<file path="src/rtl/tdm_demux_4ch.sv">
// tdm_demux_4ch: receive end of a 4-slot time-division word link.
// Serial words arrive in slot order a, b, c, d, and slot 0 carries a start-of-frame
// flag. Each complete frame is presented on four parallel lanes with a one-cycle
// out_valid pulse.
// Optional feature: define TDM_DEMUX_ERRCNT_EN to add a saturating 8-bit framing
// error counter on port err_cnt.
module tdm_demux_4ch #(
  parameter int WIDTH = 4
) (
  input  logic             clk,
  input  logic             rst,
  input  logic             in_valid,
  input  logic [WIDTH-1:0] in_data,
  input  logic             in_sof,
  output logic [WIDTH-1:0] a,
  output logic [WIDTH-1:0] b,
  output logic [WIDTH-1:0] c,
  output logic [WIDTH-1:0] d,
  output logic             out_valid,
  output logic             frame_err,
  output logic [1:0]       slot
`ifdef TDM_DEMUX_ERRCNT_EN
  ,
  output logic [7:0]       err_cnt
`endif
);

  typedef enum logic {
    HUNT = 1'b0,
    RECV = 1'b1
  } state_t;

  state_t           state;
  logic [WIDTH-1:0] s0;
  logic [WIDTH-1:0] s1;
  logic [WIDTH-1:0] s2;
  logic             err_hit;

  // A framing violation happens only while synchronised: a missing SOF on
  // slot 0, or an SOF that arrives before the current frame is complete.
  always_comb begin
    err_hit = 1'b0;
    if (in_valid && (state == RECV)) begin
      if (slot == 2'd0) err_hit = !in_sof;
      else              err_hit = in_sof;
    end
  end

  // Frame sync FSM: collects slots 0..2 in shadow registers and publishes all
  // four lanes together when slot 3 arrives, so outputs never show a partial frame.
  always_ff @(posedge clk) begin
    if (rst) begin
      state     <= HUNT;
      slot      <= 2'd0;
      s0        <= '0;
      s1        <= '0;
      s2        <= '0;
      a         <= '0;
      b         <= '0;
      c         <= '0;
      d         <= '0;
      out_valid <= 1'b0;
      frame_err <= 1'b0;
    end else begin
      out_valid <= 1'b0;
      frame_err <= 1'b0;
      case (state)
        HUNT: begin
          // Non-SOF words are dropped silently until a frame start is seen.
          if (in_valid && in_sof) begin
            s0    <= in_data;
            slot  <= 2'd1;
            state <= RECV;
          end
        end
        RECV: begin
          if (in_valid) begin
            frame_err <= err_hit;
            if (in_sof) begin
              // A fresh SOF always restarts the frame, whether it was expected
              // (slot 0) or early (the partial frame is abandoned).
              s0   <= in_data;
              slot <= 2'd1;
            end else if (slot == 2'd0) begin
              slot  <= 2'd0;
              state <= HUNT;
            end else if (slot == 2'd3) begin
              a         <= s0;
              b         <= s1;
              c         <= s2;
              d         <= in_data;
              out_valid <= 1'b1;
              slot      <= 2'd0;
            end else begin
              if (slot == 2'd1) s1 <= in_data;
              else              s2 <= in_data;
              slot <= slot + 2'd1;
            end
          end
        end
        default: begin
          state <= HUNT;
          slot  <= 2'd0;
        end
      endcase
    end
  end

`ifdef TDM_DEMUX_ERRCNT_EN
  // Saturating increment: the count sticks at all-ones instead of wrapping.
  function automatic logic [7:0] sat_inc8(input logic [7:0] v);
    if (v == 8'hFF) return v;
    return v + 8'd1;
  endfunction

  // Counts every framing violation, in step with the frame_err pulse it causes.
  always_ff @(posedge clk) begin
    if (rst) begin
      err_cnt <= 8'd0;
    end else if (err_hit) begin
      err_cnt <= sat_inc8(err_cnt);
    end
  end
`endif

endmodule

</file>
<file path="config.mk">
export PLATFORM = asap7
export DESIGN_NAME = tdm_demux_4ch
export DESIGN_NICKNAME = d
export VERILOG_FILES = /design/src/rtl/tdm_demux_4ch.sv
export SDC_FILE = /design/constraint.sdc
export NUM_CORES = 1
export LEC_CHECK = 0
export BUFFER_PORTS_ARGS = -buffer_cell BUFx2_ASAP7_75t_R
export CAP_MARGIN = 20
export CORE_MARGIN = 2
export CORE_UTILIZATION = 61
export CORNER = WC
export DETAILED_ROUTE_END_ITERATION = 7
export HOLD_SLACK_MARGIN = 10.0
export PLACE_DENSITY = 0.93
export SLEW_MARGIN = 20
export SYNTH_ARGS = -nofsm -noshare
export SYNTH_HDL_FRONTEND = slang
export SYNTH_SLANG_ARGS = --single-unit
</file>
<file path="constraint.sdc">
# times in ps, capacitances in fF
create_clock -name clk -period 635 [get_ports clk]
set_clock_uncertainty 5 [all_clocks]
set_input_delay 31.75 -clock clk [delete_from_list [all_inputs] [get_ports clk]]
set_output_delay 31.75 -clock clk [all_outputs]
set_load 1 [all_outputs]
</file>
==> results of run 1 <==
## cell type report
cell class,instances,area [um^2],share of cell area
timing repair buffer,38,2.77,0.117
multi-input combinational,74,7.60,0.320
inverter,36,1.63,0.0689
sequential,33,9.62,0.406
clock buffer,8,0.802,0.0338
tap,44,1.28,0.0541
## worst register-to-register path, stage by stage (launching register included)
cell,delay [ps]
DFFHQNx1,108
OR5x1,111
BUFx2,100
NAND2x1,42
OA211x2,45
## registers in the layout, indices dropped and copies added, names as in the netlist
| signal | flops |
|---|---|
| a | 4 |
| slot | 2 |
| s1 | 4 |
| frame_err | 1 |
| state | 1 |
| b | 4 |
| c | 4 |
| d | 4 |
| s0 | 4 |
| s2 | 4 |
| out_valid | 1 |
## power by group
part | switching [mW] | internal [mW] | total, mW
Combinational | 0.00269 | 0.00276 | 0.00568
Sequential | 0.000588 | 0.0489 | 0.0496
Clock | 0.0157 | 0.0159 | 0.0316
## synth_stat cells, drive strengths merged
master and instances:
OA211 27, AND2 2, AO21 3, AOI21 2, BUF 36, NOR2 2
OR5 3, XOR2 1, OA21 4, INV 36, AND4 1, DFFHQN 33
AND3 1, NAND2 28
## cells by family (layout without fill, tap and decap cells)
group                  Yosys count  count (layout)
XOR/XNOR                         1               1
AND/OR/NAND/NOR                 37              37
AO/OA/AOI/OAI                   36              36
buffers and inverters           72              82
flip-flops                      33              33
## layout by cell type (no fill, tap or decap)
cell type	Yosys	final
BUFx4f	0	2
AOI21x1	2	2
OR5x1	1	1
BUFx10	0	1
INVx3	1	1
NOR2x1	2	2
AO21x1	3	3
AND2x2	2	2
XOR2x2	1	1
OA211x2	27	27
INVx1	33	33
INVx2	2	2
DFFHQNx1	33	33
OA21x2	4	4
AND3x1	1	1
BUFx2	14	43
AND4x2	1	1
OR5x2	2	2
NAND2x1	28	28
## worst max path at each step
stage                                     from           endpoint  slack [ps]  cells after the start
after floorplan           slot[0]$_SDFFE_PP0P_  d[1]$_SDFFE_PP0P_         283                      6
after global placement    slot[0]$_SDFFE_PP0P_  a[1]$_SDFFE_PP0P_         224                      4
after detailed placement  slot[0]$_SDFFE_PP0P_  c[3]$_SDFFE_PP0P_         214                      4
after CTS                 slot[0]$_SDFFE_PP0P_  c[3]$_SDFFE_PP0P_         206                      4
after global routing          state$_SDFF_PP0_  c[3]$_SDFFE_PP0P_         190                      4
final                     slot[0]$_SDFFE_PP0P_  c[3]$_SDFFE_PP0P_         202                      4
## metal layers
metal	wire (um)	up-vias
M7	0	-
M6	0	0
M5	16	0
M4	31	21
M3	156	52
M2	121	683
M1	-	557
==> metrics.cfg, run 1 <==
[sta]
period_needed_ps=433
period_share=0.681
setup_tns_ps=0
worst_pin_slew_ps=229
holdWs_ps=25.4
finalMaxSlewViolations=0
relSlewSlack=0.285
hold_viol=0
finalWorstSetupSlack_ps=202
timing.fmax_ghz=2.31
setup_violations=0
rsz0062_at_grt=false

[floorplanning]
core-area_um2=36.2
dieHeight_um=10.2
dieArea_um2=104
die_w_um=10.2
initial_utilization=0.643
num_io_pins=28
placement_rows=22

[place]
numPortBuffers=27
dp_cells=215
dpl_worst_slack_ps=214
dpl_cell_area_um2=22.2
gp_congestion=0.493
dp_hpwl_um=241

[synth]
synthCells=179
synthAdderAreaFrac=0
synth_comb_area_leader=buffers and inverters
synth_area_um2=23.3
ys_ff_latch=33
yosys.area_share.simple=0.145
syn_area_per_cell_um2=0.130
yosys.area.top_type=DFFHQNx1
synth-xor-area-share=0.00688
synth_cell_types=20
yosys_warnings=1
synth_top_area_share=0.413
ys_top_cells_by_area=DFFHQNx1 41%, OA211x2 14%, BUFx6f 11%
ys_seq_area_frac=0.413
syn_nets=187
synth_compound_area_frac=0.174

[grt]
grt_overflow=0
grt_pass1_vias=1231
use_m3=0.0757
m4_usage=0.0308
grt_busiest_layer=M2
track_usage=0.0405
grt_max_degree=31
grtUsagem2=0.0768
grt_pass1_wl_um=531

[route]
vias_per_cell=5.64
detail-route-antenna-nets=0
first_pass_iters=3
drt-initial-drc-count=72
wl_per_cell_um=1.40
drt-total-wl_um=326
drc=0
dr_total_vias=1313

[worst_setup_path]
critPathArrivalTime_ps=482
cp-end-kind=flop
crit-reg2reg-launch=slot[0]$_SDFFE_PP0P_
path_buf_inv=1
crit_path_top_delay_cell=OR5x1
r2r-end=c[3]$_SDFFE_PP0P_
cp.required_ps=684
worst-r2r-cell-count=4
crit_chain=OR5x1 -> BUFx2 -> NAND2x1 -> OA211x2
critPathKind=flop to flop
worst-r2r-setup-slack_ps=202
cp_max_fo=27
cp_slowest_stage_delay_ps=111
path_delay_family=simple AND/OR/NAND/NOR gates
critPathLaunchType=flop

[clocking]
cts_hold_buf=8
cts_made_buffers=5
root_buffer=BUFx2
clk_latency_ps=76
cts_tree=built
cts_buffer_depth=2
cts_setup_buffers=0
htreeDepth=2
path_clk_slew_ps=48
cts_resized=0
clock_sinks=33

[power]
total_leakage_power_nw=327
power_density_nw_per_um2=3660
fin_total_pwr_mw=0.0868
vdd_drop_max_v=0.00117

[min_path]
hold_depth=3
min_from=in_data[0]
min_path_type=input port to flop
holdPathEnd=s1[0]$_SDFFE_PP0P_

[final_layout]
diodes=0
fin_area_um2=23.7
drive_above_1_share=0.455
syn2layout_area_growth_pct=1.69
fill_cells=195
final_core_util=0.654
nets=196
fin_cells=233

[status]
status=complete, no violations

[flow_run]
cap_violations=0

Note: power is estimated with default switching activity, not from simulation.
==> inputs of run 2 (changes only) <==
--- a/config.mk
+++ b/config.mk
@@ -5,14 +5,15 @@
 export SDC_FILE = /design/constraint.sdc
 export NUM_CORES = 1
 export LEC_CHECK = 0
+export ABC_AREA = 1
 export BUFFER_PORTS_ARGS = -buffer_cell BUFx2_ASAP7_75t_R
 export CAP_MARGIN = 20
 export CORE_MARGIN = 2
-export CORE_UTILIZATION = 61
+export CORE_UTILIZATION = 51
 export CORNER = WC
 export DETAILED_ROUTE_END_ITERATION = 7
 export HOLD_SLACK_MARGIN = 10.0
-export PLACE_DENSITY = 0.93
+export PLACE_DENSITY = 0.84
 export SLEW_MARGIN = 20
 export SYNTH_ARGS = -nofsm -noshare
 export SYNTH_HDL_FRONTEND = slang
==> constraint.sdc (replaced) <==
# times in ps, capacitances in fF
create_clock -name clk -period 350 [get_ports clk]
set_clock_uncertainty 5 [all_clocks]
set_input_delay 17.5 -clock clk [delete_from_list [all_inputs] [get_ports clk]]
set_output_delay 17.5 -clock clk [all_outputs]
set_load 1 [all_outputs]
==> metrics.cfg, run 2 <==
[status]
status=complete, no violations

[final_layout]
final_common_cell=BUFx2
nets=245
diodes=0
final_cell_mix=59 x BUFx2, 34 x INVx1, 33 x DFFHQNx1, 24 x OAI21x1, 22 x AND2x2
syn2layout_area_growth_pct=21.5
drive_above_1_share=0.445
fill_cells=224
final_core_util=0.661

[power]
switching_power_mw=0.0436
switching_share=0.254
power_density_nw_per_um2=5890
power.internal_mw=0.128
vdd_drop_max_v=0.00141
combPwrFrac=0.135
pwr-share-clk=0.338
total_leakage_power_nw=373
seqPwrFrac=0.527

[synth]
syn_area_per_cell_um2=0.129
synthFlopType=DFFHQNx1
ys_ff_latch=33
synthAdderAreaFrac=0
synth_cell_types=17
yosysMostFrequentCell=INVx1
synthArstFlopShare=0
synth_top_area_share=0.401
synth_commonest_cells=34 x INVx1, 33 x DFFHQNx1, 24 x OAI21x1
yosys.area_share.simple=0.292
yosys.area.top_type=DFFHQNx1
synth_area_um2=24.0
yosys_warnings=1
synthCells=186
synth_compound_area_frac=0.191
synth-xor-area-share=0
synth_comb_area_leader=simple AND/OR/NAND/NOR gates
syn_nets=194
ys_seq_area_frac=0.401
ys_top_cells_by_area=DFFHQNx1 40%, OAI21x1 12%, AND2x2 8.0%

[sta]
setup_violations=0
worst_pin_slew_ps=216
relSlewSlack=0.325
setup_tns_ps=0
finalMaxSlewViolations=0
timing.fmax_ghz=3.00
period_needed_ps=333
hold_viol=0
period_share=0.951
rsz0062_at_grt=false

[clocking]
path_clk_slew_ps=52
cts_buffer_depth=2
cts_made_buffers=5
htreeDepth=2
root_buffer=BUFx2
cts_resized=0
clock_sinks=33
clk_latency_ps=78
cts_tree=built

[floorplanning]
placement_rows=24
num_io_pins=28
dieHeight_um=10.9
initial_utilization=0.544
core-area_um2=44.1
dieArea_um2=118
die_w_um=10.9

[grt]
grt_pass1_wl_um=632
grt_max_degree=25
track_usage=0.0409
grt_pass1_vias=1452
grt_overflow=0

[route]
wl_per_cell_um=1.26
dr_total_vias=1505
drt-initial-drc-count=5
vias_per_cell=5.26
drc=0
detail-route-antenna-nets=0
first_pass_iters=3
drt-total-wl_um=361

[worst_setup_path]
critPathArrivalTime_ps=380
cp_max_fo=8
cp-end-kind=flop
critPathKind=flop to flop
critPathLaunchType=flop
cp.required_ps=398

[place]
numPortBuffers=27
dp_hpwl_um=271
gp_congestion=0.500

[min_path]
min_path_type=input port to flop

[flow_run]
cap_violations=0

[run 2: cell count changes after synthesis, moves of 7 or more]
cell,delta
AOI21x1,+7
AND2x2,+20
NAND2x1,-19
OAI21x1,+24
OA211x2,-23
NOR2x1,+12
NOR2x2,+13
BUFx6f,-13
BUFx2,-7
[run 2: power groups by stage]
stage               clock (mW)  combinational [mW]  sequential (mW)
floorplan                    0              0.0162           0.0944
global placement             0              0.0198           0.0945
detailed placement           0              0.0200           0.0945
CTS                     0.0587              0.0229           0.0907
global route            0.0610              0.0245           0.0907
finish                  0.0581              0.0231           0.0906
[run 2: worst paths after layout]
check | slack (ps) | cells past startpoint | startpoint | to
worst max-delay path | 17 | 5 | slot[0]$_SDFFE_PP0P_ | s2[0]$_SDFFE_PP0P_
worst min-delay path | 18 | 5 | rst | slot[1]$_SDFFE_PP0P_
worst max register to register | 17 | 5 | slot[0]$_SDFFE_PP0P_ | s2[0]$_SDFFE_PP0P_
worst min register to register | 91 | 3 | s1[2]$_SDFFE_PP0P_ | s1[2]$_SDFFE_PP0P_
[run 2: logic make-up (layout without fill, tap and decap cells)]
group                  Yosys count  count (layout)
and+or+nand+nor                 65              65
buffers and inverters           48             100
AOI/OAI and AO/OA               40              40
DFF                             33              33
[run 2: critical path, cell delays in order, from the launching register on]
cell	delay (ps)
DFFHQNx1	107
AOI21x1	43
BUFx2	48
NAND3x1	41
AND2x2	49
NOR2x1	17
[run 2: layer usage]
metal	global-route usage	wire length [um]
M2	0.0827	144
M3	0.0746	167
M4	0.0229	29
M5	0.0208	19
M6	0	0
M7	0	0
[run 2: layout make-up]
| type | instances | area (um^2) | share of cell area |
|---|---|---|---|
| clock buffer | 8 | 0.802 | 0.0275 |
| inverter | 36 | 1.60 | 0.0550 |
| multi-input combinational | 105 | 11.6 | 0.398 |
| sequential | 33 | 9.62 | 0.330 |
| tap | 48 | 1.40 | 0.0480 |
| timing repair buffer | 56 | 4.14 | 0.142 |
[run 2: through the flow]
step / cells / hold WS [ps] / power, mW / cell area [um^2] / worst slack (ps)
2_1_floorplan: 186 / 6.58 / 0.111 / 24.0 / 28.4
3_3_place_gp: 257 / 45.6 / 0.114 / 26.8 / 27.8
3_5_place_dp: 257 / 44.8 / 0.115 / 26.8 / 21.3
4_1_cts: 285 / 12.9 / 0.172 / 29.1 / 12.1
5_1_grt: 286 / 15.2 / 0.176 / 29.2 / 5.18
6_report: 286 / 17.7 / 0.172 / 29.2 / 17.1
[run 2: timing repair]
action,CTS,global route
setup buffers,0,1
setup endpoints to repair,0,2
endpoints found under the hold margin,21,0
hold buffers,20,0
==> inputs of run 3 (changes only) <==
--- a/config.mk
+++ b/config.mk
@@ -5,7 +5,6 @@
 export SDC_FILE = /design/constraint.sdc
 export NUM_CORES = 1
 export LEC_CHECK = 0
-export ABC_AREA = 1
 export BUFFER_PORTS_ARGS = -buffer_cell BUFx2_ASAP7_75t_R
 export CAP_MARGIN = 20
 export CORE_MARGIN = 2
==> metrics.cfg, run 3 (synthesis gave the netlist of run 1 again) <==
[status]
status=complete, no violations

[worst_setup_path]
r2r-end=s1[3]$_SDFFE_PP0P_
cp-end-kind=flop
crit-reg2reg-launch=slot[1]$_SDFFE_PP0P_
worst-r2r-setup-slack_ps=11
cp_max_fo=9
critPathLaunchType=flop
critPathArrivalTime_ps=388
critPathKind=flop to flop
worst-r2r-cell-count=4
cp.required_ps=399

[final_layout]
fin_cells=246
final_common_cell=BUFx2
diodes=0
fin_area_um2=24.5
final_cell_mix=50 x BUFx2, 33 x INVx1, 33 x DFFHQNx1, 28 x NAND2x1, 27 x OA211x2
syn2layout_area_growth_pct=5.19
nets=205
drive_above_1_share=0.480

[clocking]
cts_hold_buf=13
cts_setup_buffers=0
cts_buffer_depth=2
path_clk_slew_ps=49
root_buffer=BUFx2
clock_sinks=33
htreeDepth=2
cts_tree=built
clk_latency_ps=76
cts_resized=0
cts_made_buffers=5

[place]
numPortBuffers=27
gp_congestion=0.503
dp_cells=221
dp_hpwl_um=239
dpl_worst_slack_ps=22.3
dpl_cell_area_um2=22.7

[min_path]
min_path_type=input port to flop
hold_depth=5
holdPathEnd=out_valid$_SDFF_PP0_
min_from=rst

[floorplanning]
dieArea_um2=116
die_w_um=10.8
core-area_um2=43.4
placement_rows=24
initial_utilization=0.537
num_io_pins=28
dieHeight_um=10.8

[route]
detail-route-antenna-nets=0
vias_per_cell=5.46
drt-total-wl_um=344
drt-initial-drc-count=19
wl_per_cell_um=1.40
drc=0
first_pass_iters=3
dr_total_vias=1342

[sta]
finalMaxSlewViolations=0
hold_viol=0
finalWorstSetupSlack_ps=10.7
rsz0062_at_grt=false
setup_violations=0
timing.fmax_ghz=2.95
worst_pin_slew_ps=129
period_share=0.969
period_needed_ps=339
relSlewSlack=0.597

[power]
total_leakage_power_nw=342
vdd_drop_max_v=0.00120
power_density_nw_per_um2=6050

[grt]
track_usage=0.0377
grt_overflow=0
grt_max_degree=22
grt_pass1_vias=1235
grt_pass1_wl_um=548

[flow_run]
cap_violations=0

## run 3: how the worst max path moves through the flow
stage / from / endpoint / slack (ps) / depth (start not counted)
floorplan: slot[0]$_SDFFE_PP0P_ / d[1]$_SDFFE_PP0P_ / -2 / 6
global placement: slot[0]$_SDFFE_PP0P_ / d[0]$_SDFFE_PP0P_ / 25 / 4
detailed placement: slot[1]$_SDFFE_PP0P_ / s1[3]$_SDFFE_PP0P_ / 22 / 4
CTS: slot[1]$_SDFFE_PP0P_ / s1[3]$_SDFFE_PP0P_ / 14 / 4
global route: slot[1]$_SDFFE_PP0P_ / s1[3]$_SDFFE_PP0P_ / 4 / 4
finish: slot[1]$_SDFFE_PP0P_ / s1[3]$_SDFFE_PP0P_ / 11 / 4
## run 3: metrics by stage
| step | util | hold slack, ps | setup TNS (ps) | power [mW] |
|---|---|---|---|---|
| after floorplan | - | 3.82 | -17.0 | 0.100 |
| after global placement | 0.522 | 40.2 | 0 | 0.103 |
| after detailed placement | 0.522 | 41.4 | 0 | 0.103 |
| after CTS | 0.558 | 10.9 | 0 | 0.148 |
| after global routing | 0.565 | 23.1 | 0 | 0.152 |
| final | 0.565 | 25.9 | 0 | 0.148 |
## run 3: layer usage
metal  global-route usage  wire, um  up-vias
M2                 0.0709       135      680
M3                 0.0712       156       66
M4                 0.0271        36       21
M7                      0         0        -
M5                 0.0165        17        0
M1                      -         -      575
M6                      0         0        0
## run 3: report_power, final
group | internal [mW] | switching [mW]
Combinational | 0.00586 | 0.00526
Clock | 0.0185 | 0.0287
Sequential | 0.0887 | 0.00107
Total | 0.113 | 0.0350
## run 3: worst max-delay path: stages, from the launching register on
cell and delay [ps]:
DFFHQNx1 107, INVx2 23, OR5x2 111, NAND2x1 27, OA211x2 41
## run 3: cell type report
type                            count  area, um^2
Clock buffer                        7       0.554
Timing Repair Buffer               47        3.65
Inverter                           36        1.63
Tap cell                           48        1.40
Fill cell                         241        18.9
Multi-Input combinational cell     74        7.60
Sequential cell                    33        9.62
Clock inverter                      1      0.0729
